<file path="src/rtl/mci_control_fsm_if.sv">
// Fetch/decode bundle between the control sequencer and the datapath/instruction memory.
// The master side is the sequencer; the slave side is the datapath plus instruction memory.
interface mci_control_fsm_if #(
  parameter int CNT_W = 16
);
  logic [31:0]      inst_i;
  logic             imem_ack_i;
  logic             zero_i;
  logic [31:0]      pc_o;
  logic             imem_req_o;
  logic [5:0]       op_code_o;
  logic [4:0]       rd_reg1_o;
  logic [4:0]       rd_reg2_o;
  logic [4:0]       wr_reg_o;
  logic             wr_enable_o;
  logic             halt_o;
  logic [CNT_W-1:0] retired_o;

  modport master (
    input  inst_i, imem_ack_i, zero_i,
    output pc_o, imem_req_o, op_code_o, rd_reg1_o, rd_reg2_o, wr_reg_o,
           wr_enable_o, halt_o, retired_o
  );

  modport slave (
    output inst_i, imem_ack_i, zero_i,
    input  pc_o, imem_req_o, op_code_o, rd_reg1_o, rd_reg2_o, wr_reg_o,
           wr_enable_o, halt_o, retired_o
  );
endinterface

</file>
<file path="src/rtl/mci_control_fsm.sv">
// Multicycle sequencer for the R-type/BEQ MIPS subset: owns PC and IR, fetches over
// req/ack, strobes the register-file write and resolves BEQ from the ALU zero flag.
module mci_control_fsm #(
  parameter logic [31:0] RESET_PC = 32'h0000_0000,
  parameter int          CNT_W    = 16
) (
  input  logic clk,
  input  logic rst_n,
  mci_control_fsm_if.master bus
);

  typedef enum logic [2:0] {
    S_FETCH,
    S_DECODE,
    S_EXEC_R,
    S_WB_R,
    S_BRANCH,
    S_HALT
  } state_t;

  localparam logic [5:0] OP_RTYPE = 6'b000000;
  localparam logic [5:0] OP_BEQ   = 6'b000100;

  state_t           state_reg;
  logic [31:0]      pc_reg;
  logic [31:0]      pc4_reg;
  logic [31:0]      ir_reg;
  logic [CNT_W-1:0] retired_reg;
  logic             imem_req_reg;
  logic             wr_enable_reg;
  logic             halt_reg;

  logic [31:0] branch_off;
  assign branch_off = {{14{ir_reg[15]}}, ir_reg[15:0], 2'b00};

  // Outputs are registered alongside the state so they change in the same cycle the state does.
  always_ff @(posedge clk or negedge rst_n) begin
    if (!rst_n) begin
      state_reg     <= S_FETCH;
      pc_reg        <= RESET_PC;
      pc4_reg       <= 32'd0;
      ir_reg        <= 32'd0;
      retired_reg   <= '0;
      imem_req_reg  <= 1'b1;
      wr_enable_reg <= 1'b0;
      halt_reg      <= 1'b0;
    end else begin
      case (state_reg)
        S_FETCH: begin
          if (bus.imem_ack_i) begin
            ir_reg       <= bus.inst_i;
            pc4_reg      <= pc_reg + 32'd4;
            imem_req_reg <= 1'b0;
            state_reg    <= S_DECODE;
          end
        end
        S_DECODE: begin
          case (ir_reg[31:26])
            OP_RTYPE: state_reg <= S_EXEC_R;
            OP_BEQ:   state_reg <= S_BRANCH;
            default: begin
              halt_reg  <= 1'b1;
              state_reg <= S_HALT;
            end
          endcase
        end
        S_EXEC_R: begin
          wr_enable_reg <= 1'b1;
          state_reg     <= S_WB_R;
        end
        S_WB_R: begin
          wr_enable_reg <= 1'b0;
          pc_reg        <= pc4_reg;
          retired_reg   <= retired_reg + CNT_W'(1);
          imem_req_reg  <= 1'b1;
          state_reg     <= S_FETCH;
        end
        S_BRANCH: begin
          pc_reg       <= bus.zero_i ? (pc4_reg + branch_off) : pc4_reg;
          retired_reg  <= retired_reg + CNT_W'(1);
          imem_req_reg <= 1'b1;
          state_reg    <= S_FETCH;
        end
        S_HALT: begin
          state_reg <= S_HALT;
        end
        default: begin
          imem_req_reg  <= 1'b1;
          wr_enable_reg <= 1'b0;
          state_reg     <= S_FETCH;
        end
      endcase
    end
  end

  assign bus.pc_o        = pc_reg;
  assign bus.imem_req_o  = imem_req_reg;
  assign bus.wr_enable_o = wr_enable_reg;
  assign bus.halt_o      = halt_reg;
  assign bus.retired_o   = retired_reg;

  // Field decode is combinational off IR, so fields hold until the next instruction latches.
  assign bus.op_code_o = ir_reg[31:26];
  assign bus.rd_reg1_o = ir_reg[25:21];
  assign bus.rd_reg2_o = ir_reg[20:16];
  assign bus.wr_reg_o  = (ir_reg[31:26] == OP_RTYPE) ? ir_reg[15:11] : 5'd0;

endmodule

</file>
<file path="src/flat_wrapper.sv">
// flat-port wrapper written by rule: the top's interface ports become plain ports
module mci_control_fsm_flat 
#(
  parameter logic [31:0] RESET_PC = 32'h0000_0000,
  parameter int          CNT_W    = 16
)
  (clk, rst_n, bus_inst_i, bus_imem_ack_i, bus_zero_i, bus_pc_o, bus_imem_req_o, bus_op_code_o, bus_rd_reg1_o, bus_rd_reg2_o, bus_wr_reg_o, bus_wr_enable_o, bus_halt_o, bus_retired_o);
  mci_control_fsm_if #(.CNT_W(CNT_W)) bus_i ();
  input  logic clk;
  input  logic rst_n;
  input wire logic [$bits(bus_i.inst_i)-1:0] bus_inst_i;
  input wire logic [$bits(bus_i.imem_ack_i)-1:0] bus_imem_ack_i;
  input wire logic [$bits(bus_i.zero_i)-1:0] bus_zero_i;
  output wire logic [$bits(bus_i.pc_o)-1:0] bus_pc_o;
  output wire logic [$bits(bus_i.imem_req_o)-1:0] bus_imem_req_o;
  output wire logic [$bits(bus_i.op_code_o)-1:0] bus_op_code_o;
  output wire logic [$bits(bus_i.rd_reg1_o)-1:0] bus_rd_reg1_o;
  output wire logic [$bits(bus_i.rd_reg2_o)-1:0] bus_rd_reg2_o;
  output wire logic [$bits(bus_i.wr_reg_o)-1:0] bus_wr_reg_o;
  output wire logic [$bits(bus_i.wr_enable_o)-1:0] bus_wr_enable_o;
  output wire logic [$bits(bus_i.halt_o)-1:0] bus_halt_o;
  output wire logic [$bits(bus_i.retired_o)-1:0] bus_retired_o;
  assign bus_i.inst_i = bus_inst_i;
  assign bus_i.imem_ack_i = bus_imem_ack_i;
  assign bus_i.zero_i = bus_zero_i;
  assign bus_pc_o = bus_i.pc_o;
  assign bus_imem_req_o = bus_i.imem_req_o;
  assign bus_op_code_o = bus_i.op_code_o;
  assign bus_rd_reg1_o = bus_i.rd_reg1_o;
  assign bus_rd_reg2_o = bus_i.rd_reg2_o;
  assign bus_wr_reg_o = bus_i.wr_reg_o;
  assign bus_wr_enable_o = bus_i.wr_enable_o;
  assign bus_halt_o = bus_i.halt_o;
  assign bus_retired_o = bus_i.retired_o;
  mci_control_fsm #(.RESET_PC(RESET_PC), .CNT_W(CNT_W)) u_core (.clk(clk), .rst_n(rst_n), .bus(bus_i));
endmodule
</file>
<file path="config.mk">
export PLATFORM = asap7
export DESIGN_NAME = mci_control_fsm_flat
export DESIGN_NICKNAME = d
export VERILOG_FILES = /design/src/rtl/mci_control_fsm_if.sv /design/src/rtl/mci_control_fsm.sv /design/src/flat_wrapper.sv
export SDC_FILE = /design/constraint.sdc
export NUM_CORES = 1
export LEC_CHECK = 0
export ABC_AREA = 1
export BUFFER_PORTS_ARGS = -buffer_cell BUFx2_ASAP7_75t_R
export CAP_MARGIN = 20
export CELL_PAD_IN_SITES_DETAIL_PLACEMENT = 0
export CELL_PAD_IN_SITES_GLOBAL_PLACEMENT = 1
export CORE_AREA = 2.5 2.5 17 20.8
export CORNER = TC
export CTS_CLUSTER_DIAMETER = 15
export DETAILED_ROUTE_END_ITERATION = 6
export DIE_AREA = 0 0 19.5 23.3
export PLACE_DENSITY_LB_ADDON = 0.1
export SYNTH_ARGS = -nofsm -noshare
export SYNTH_HDL_FRONTEND = slang
export SYNTH_SLANG_ARGS = --single-unit
</file>
<file path="constraint.sdc">
# times in ps, capacitances in fF
create_clock -name clk -period 720 [get_ports clk]
set_input_delay 144 -clock clk [delete_from_list [all_inputs] [get_ports clk]]
set_output_delay 144 -clock clk [all_outputs]
set_load 1 [all_outputs]
</file>
==> impl_results.md, run 1 <==
* Leak at 101.6 nW
* Total GRT Usage at 7.692%
* Vias per std cell at 6.561
* Sequential share of power at 24.7%
* Layout area overhead at 14.63%
* Syn. warnings at 1
* CTS buffer count at 17
* Initial Util at 49.28%
* Min cycle time layout at 491.8 ps
* Post-synth top cells: INVx1 (163), DFFASRHQNx1 (118), NOR2x1 (115)
* Top-count cell post-synth: INVx1
* Setup Buffers After CTS at 0
* PwrDens at 10890 mW/mm^2
* CTS Buffer Depth at 2
* Syn Area/Cell at 0.1281 sq um
* Register area share after synthesis at 34.80%
* Power share of the combinational group at 61.0%
* Worst skew pair latency at 84 ps
* Final Setup Violations at 0
* Vias in the first global route at 8405
* Total clock sinks at 118
* CP startpoint kind: flop
* NetSw at 0.7428 mW
* Post-Syn Instances at 1003
* Clk_skew at 5.686 ps
* Unrepaired setup endpoints after global routing: no
* Fin Setup TNS at 0 ps
* Design Power at 1.605 mW
* WL M2 at 1076 um
* Worst EP required at 784 ps
* Number of max-cap violations at 0
* Pins over their slew limit at 0
* Final wirelength at 2873 um
* WL/cell at 2.128 um
* Die Area at 454.4 sq um
* IO Count at 108
* Total gr overflow at 0
* First-pass GRT wire length at 4463 um
* Status: completed
* Cell variety after synth at 42
* Largest net degree at the start of global routing at 70
* Antenna Nets Post-Route at 0
* CORE AREA at 260.8 sq um
* CP endpoint kind: flop
* M3 wire len at 1382 um
* Main synth FF type: DFFASRHQNx1
* Die Ht at 23.30 um
* Clock-pin slew on the worst setup and hold paths at 15 ps
* HPWL after DPL at 2287 um
* Crit Path Max Fanout at 24
* Cell taking the most area after synthesis: DFFASRHQNx1
* Share of cells above drive strength 1 at 25.08%
* Rows at 67
* Placer Congestion at 0.5556
* Fin nets at 1240
* Pre-antenna DRT Iters at 3
* Slew @ Worst Pin at 236.2 ps
* Hold_buf cts at 0
* I/O Buffers at 107
* Count of state elements after synthesis at 118
* CTS tree: done
* Clock power share at 14.3%
* Worst Hold Class: reg -> reg
* M4 wire length at 340 um
* Internal at 0.8619 mW
* Max-slew headroom at 26.20%
* Crit path kind: reg -> reg
* Die Span X at 19.50 um
* Post-Syn Area at 128.5 sq um
* Final hold vios at 0
* Ant diodes at 0
* Vias at 8858
* Max Freq at 2.033 GHz
* Worst VDD drop at 2920 uV
* Post-CTS sizing at 0
* Area contributors post-synth: DFFASRHQNx1 (35%), NOR2x1 (7.8%), OAI21x1 (7.3%)
* Post-route DRC at 0
* Initial detailed-routing violation count at 142
* Net Sw Frac at 46.29%
* Post-synth top area share at 34.80%
* Critical Path AT at 555 ps
* Root buffer cell: BUFx4
* H-tree levels at 4
* Async SR Flop Fraction at 100.0%
* Final period utilization at 68.31%
## cells by family after synthesis
logic type | Yosys count | synth area share [%]
flip-flops | 118 | 34.80
buffers and inverters | 215 | 8.905
XOR/XNOR | 71 | 8.917
AO/OA/AOI/OAI | 281 | 23.46
other | 1 | 0.03403
AND/OR/NAND/NOR | 316 | 23.72
adder cells (fa/ha/maj) | 1 | 0.1588
## cells in the final DEF (no fill, tap or decap), types with 3 or more instances in the layout
cell,netlist,final
NOR2x2,5,5
NAND2x1,78,78
BUFx8,0,5
AOI22x1,3,3
AND3x1,35,35
BUFx3,4,6
OA21x2,27,27
DFFASRHQNx1,118,118
NOR2x1,115,115
INVx4,0,3
INVx1,163,163
OAI22x1,9,9
NOR3x1,7,7
NAND3x1,8,8
AND2x2,35,35
AND2x4,5,5
AND4x1,3,3
INVx2,3,3
XOR2x2,51,51
AO21x1,98,98
TIEHIx1,1,118
BUFx2,38,106
AOI21x1,48,48
OR3x1,3,3
NAND2x2,13,13
XNOR2x2,15,15
AO22x1,13,13
BUFx10,0,19
OAI21x1,80,80
XOR2x1,4,4
## through the flow
stage               setup WS (ps)  cells  cell area [sq um]  utilization (%)  hold WS, ps
global route                208.8   1350              147.3            56.49        59.15
detailed placement          236.0   1318              141.8            54.37        56.66
CTS                         232.9   1350              147.3            56.49        57.18
finish                      228.2   1350              147.3            56.49        56.89
global placement            239.9   1318              141.8            54.37        56.48
floorplan                   404.2   1120              133.6                -        53.90
## power by group through the flow
| stage | sequential [mW] | clock, mW | combinational (mW) |
|---|---|---|---|
| after floorplan | 0.380 | 0 | 0.870 |
| after global placement | 0.400 | 0 | 0.983 |
| after detailed placement | 0.400 | 0 | 0.985 |
| after CTS | 0.397 | 0.232 | 0.988 |
| after global routing | 0.404 | 0.238 | 1.03 |
| final | 0.396 | 0.229 | 0.979 |
## path summary, 6_finish.rpt
check	startpoint	endpoint	slack [ps]	cells past startpoint
max in group asynchronous	rst_n	u_core.bus.imem_req_o$_DFFE_PN1P_	455	2
hold reg to reg	u_core.bus.halt_o$_DFFE_PN0P_	u_core.bus.halt_o$_DFFE_PN0P_	57	1
hold / removal	u_core.bus.halt_o$_DFFE_PN0P_	u_core.bus.halt_o$_DFFE_PN0P_	57	1
min in group asynchronous	rst_n	u_core.ir_reg[7]$_DFFE_PN0P_	88	1
setup reg to reg	u_core.state_reg[0]$_DFFE_PN0P_	u_core.ir_reg[1]$_DFFE_PN0P_	228	6
setup / recovery	u_core.state_reg[0]$_DFFE_PN0P_	u_core.ir_reg[1]$_DFFE_PN0P_	228	6
## layout make-up
type	count	area (sq um)
inverter	166	7.305
clock inverter	7	0.6707
tap	134	3.907
timing repair buffer	113	8.398
clock buffer	25	4.855
tie	118	5.161
fill	1542	113.5
multi-input combinational	669	72.30
sequential	118	44.73
## critical path, cell delays in order, from the launching register on
cell         delay, ps
DFFASRHQNx1         76
NAND2x1             34
NOR2x1              75
AND2x2              87
INVx1               88
BUFx3               55
AO21x1              29
## layer usage
metal  track usage, %  vias to the layer above  part of all wire, %
M7                  0                        -                    0
M6                  0                        0                    0
M5              1.738                        0                  2.6
M4              3.770                       63                   12
M3              15.52                      424                   48
M2              16.36                     4912                   37
M1                  -                     3459                    -
(Power assumes the default switching activity.)
==> inputs of run 2 (changes only) <==
--- a/config.mk
+++ b/config.mk
@@ -10,11 +10,11 @@
 export CAP_MARGIN = 20
 export CELL_PAD_IN_SITES_DETAIL_PLACEMENT = 0
 export CELL_PAD_IN_SITES_GLOBAL_PLACEMENT = 1
-export CORE_AREA = 2.5 2.5 17 20.8
+export CORE_AREA = 2.5 2.5 18.1 22.2
 export CORNER = TC
 export CTS_CLUSTER_DIAMETER = 15
 export DETAILED_ROUTE_END_ITERATION = 6
-export DIE_AREA = 0 0 19.5 23.3
+export DIE_AREA = 0 0 20.6 24.7
 export PLACE_DENSITY_LB_ADDON = 0.1
 export SYNTH_ARGS = -nofsm -noshare
 export SYNTH_HDL_FRONTEND = slang
==> constraint.sdc (replaced) <==
# times in ps, capacitances in fF
create_clock -name clk -period 430 [get_ports clk]
set_input_delay 86 -clock clk [delete_from_list [all_inputs] [get_ports clk]]
set_output_delay 86 -clock clk [all_outputs]
set_load 1 [all_outputs]
==> run 2 against run 1 <==
Effect of this change: combinational power up 69%; critical path depth fell by 3; cell area is 0.25% higher; critical path type is now reg -> out; highest routed layer unchanged.
==> impl_results.md, run 2 (synthesized netlist as in run 1, its figures left out) <==
* CP startpoint kind: flop
* Unrepaired setup endpoints after global routing: no
* Final wirelength at 3086 um
* Slowest-stage cell, CP: DFFASRHQNx1
* Slew @ Worst Pin at 164.0 ps
* Root buffer cell: BUFx4
* Post-route DRC at 0
* Setup slack after layout at 39.26 ps
* I/O Buffers at 107
* CTS tree: done
* Rows at 72
* Cell Chain, Critical Path: INVx1 -> AND3x1 -> BUFx2
* WL/cell at 2.261 um
* Pre-antenna DRT Iters at 4
* DP Worst Slack at 73.88 ps
* Worst skew pair latency at 90 ps
* Die Ht at 24.70 um
* Max Freq at 2.559 GHz
* WL M2 at 1172 um
* Placer Congestion at 0.5534
* H-tree levels at 4
* Total gr overflow at 0
* Initial Util at 42.51%
* Worst r2r dst: u_core.bus.pc_o[26]$_DFFE_PN0P_
* Final hold vios at 0
* Leak at 101.8 nW
* PwrDens at 18060 mW/mm^2
* Total GRT Usage at 7.339%
* First-pass GRT wire length at 4684 um
* CORE AREA at 302.3 sq um
* Die Span X at 20.60 um
* WP buf/inv at 2
* Pins over their slew limit at 0
* Ant diodes at 0
* Setup Buffers After CTS at 0
* R2R setup slack at 71 ps
* Antenna Nets Post-Route at 0
* M3 wire len at 1518 um
* Final instance area at 147.7 sq um
* Clock-pin slew on the worst setup and hold paths at 15 ps
* Hold_buf cts at 0
* Final period utilization at 90.87%
* Initial detailed-routing violation count at 181
* Crit Path Max Fanout at 14
* Max-slew headroom at 48.75%
* Number of max-cap violations at 0
* Post-Layout Cell Count at 1365
* Critical Path AT at 305 ps
* Vias at 8922
* CTS Buffer Depth at 2
* Largest net degree at the start of global routing at 73
* Fin nets at 1247
* Layout area overhead at 14.92%
* CP endpoint kind: output port
* Die Area at 508.8 sq um
* IO Count at 108
* Fin Setup TNS at 0 ps
* Placed cells at 1335
* Vias in the first global route at 8325
* Design Power at 2.668 mW
* Min cycle time layout at 390.7 ps
* Final Setup Violations at 0
* Crit path kind: reg -> out
* Worst VDD drop at 5371 uV
* R2R cell count at 10
* Cell area after placement at 142.9 sq um
* Vias per std cell at 6.536
* Worst Hold Class: in -> async
* Post-CTS sizing at 0
* Worst EP required at 344 ps
* Largest delay share family, worst path: buffers and inverters
* Share of cells above drive strength 1 at 25.39%
* HPWL after DPL at 2446 um
* Crit-path max cell delay at 88 ps
* Clk_skew at 10.04 ps
* Total clock sinks at 118
* Commonest non-fill, non-tap cell in the layout: INVx1
* M4 wire length at 310 um
* Worst r2r src: u_core.ir_reg[15]$_DFFE_PN0P_
* CTS buffer count at 17
* Status: completed
* Most frequent cells in the layout: INVx1 (163), DFFASRHQNx1 (118), TIEHIx1 (118), NOR2x1 (115), BUFx2 (106)
==> run 2: through the flow <==
step	util (%)	hold WS, ps
6_report	48.85	13.17
5_1_grt	48.85	8.970
4_1_cts	48.85	13.18
3_5_place_dp	47.26	56.28
3_3_place_gp	47.26	56.73
2_1_floorplan	-	53.90
==> run 2: per-layer routing <==
metal / global-route usage [%] / vias up / share of wire (%)
M5: 1.873 / 0 / 2.7
M3: 14.92 / 366 / 49
M1: - / 3471 / -
M7: 0 / - / 0
M4: 3.836 / 72 / 10
M6: 0 / 0 / 0
M2: 15.12 / 5013 / 38
==> run 2: cell type report <==
| type | instances | area (sq um) |
|---|---|---|
| Sequential cell | 118 | 44.73 |
| Multi-Input combinational cell | 669 | 72.30 |
| Inverter | 166 | 7.305 |
| Tie cell | 118 | 5.161 |
| Clock buffer | 20 | 3.922 |
| Tap cell | 144 | 4.199 |
| Fill cell | 1729 | 154.6 |
| Clock inverter | 10 | 0.8894 |
| Timing Repair Buffer | 120 | 9.185 |
==> run 2: power breakdown <==
group | total [mW] | switching (mW) | internal, mW
combinational | 1.65 | 0.940 | 0.712
sequential | 0.669 | 0.170 | 0.499
clock | 0.346 | 0.147 | 0.199
==> run 2: how the worst max path moves through the flow <==
stage                                  start                               to  slack [ps]  depth (start not counted)
6_report       u_core.ir_reg[15]$_DFFE_PN0P_                  bus_wr_reg_o[4]          39                          3
4_1_cts        u_core.ir_reg[15]$_DFFE_PN0P_                  bus_wr_reg_o[4]          32                          3
2_1_floorplan  u_core.pc4_reg[3]$_DFFE_PN0P_  u_core.bus.pc_o[30]$_DFFE_PN0P_         115                         10
3_5_place_dp   u_core.ir_reg[15]$_DFFE_PN0P_  u_core.bus.pc_o[28]$_DFFE_PN0P_          74                         11
3_3_place_gp   u_core.ir_reg[15]$_DFFE_PN0P_  u_core.bus.pc_o[28]$_DFFE_PN0P_          76                         11
5_1_grt        u_core.ir_reg[15]$_DFFE_PN0P_                  bus_wr_reg_o[4]          19                          3
==> run 2: worst reg2reg max path, stage delays in order (launching register included) <==
cell,delay [ps]
DFFASRHQNx1,88
BUFx6f,41
XOR2x2,55
NAND2x2,16
NOR2x1,25
AND2x2,30
NAND3x1,13
NAND2x1,20
AND2x2,24
NOR2x1,12
OAI21x1,12
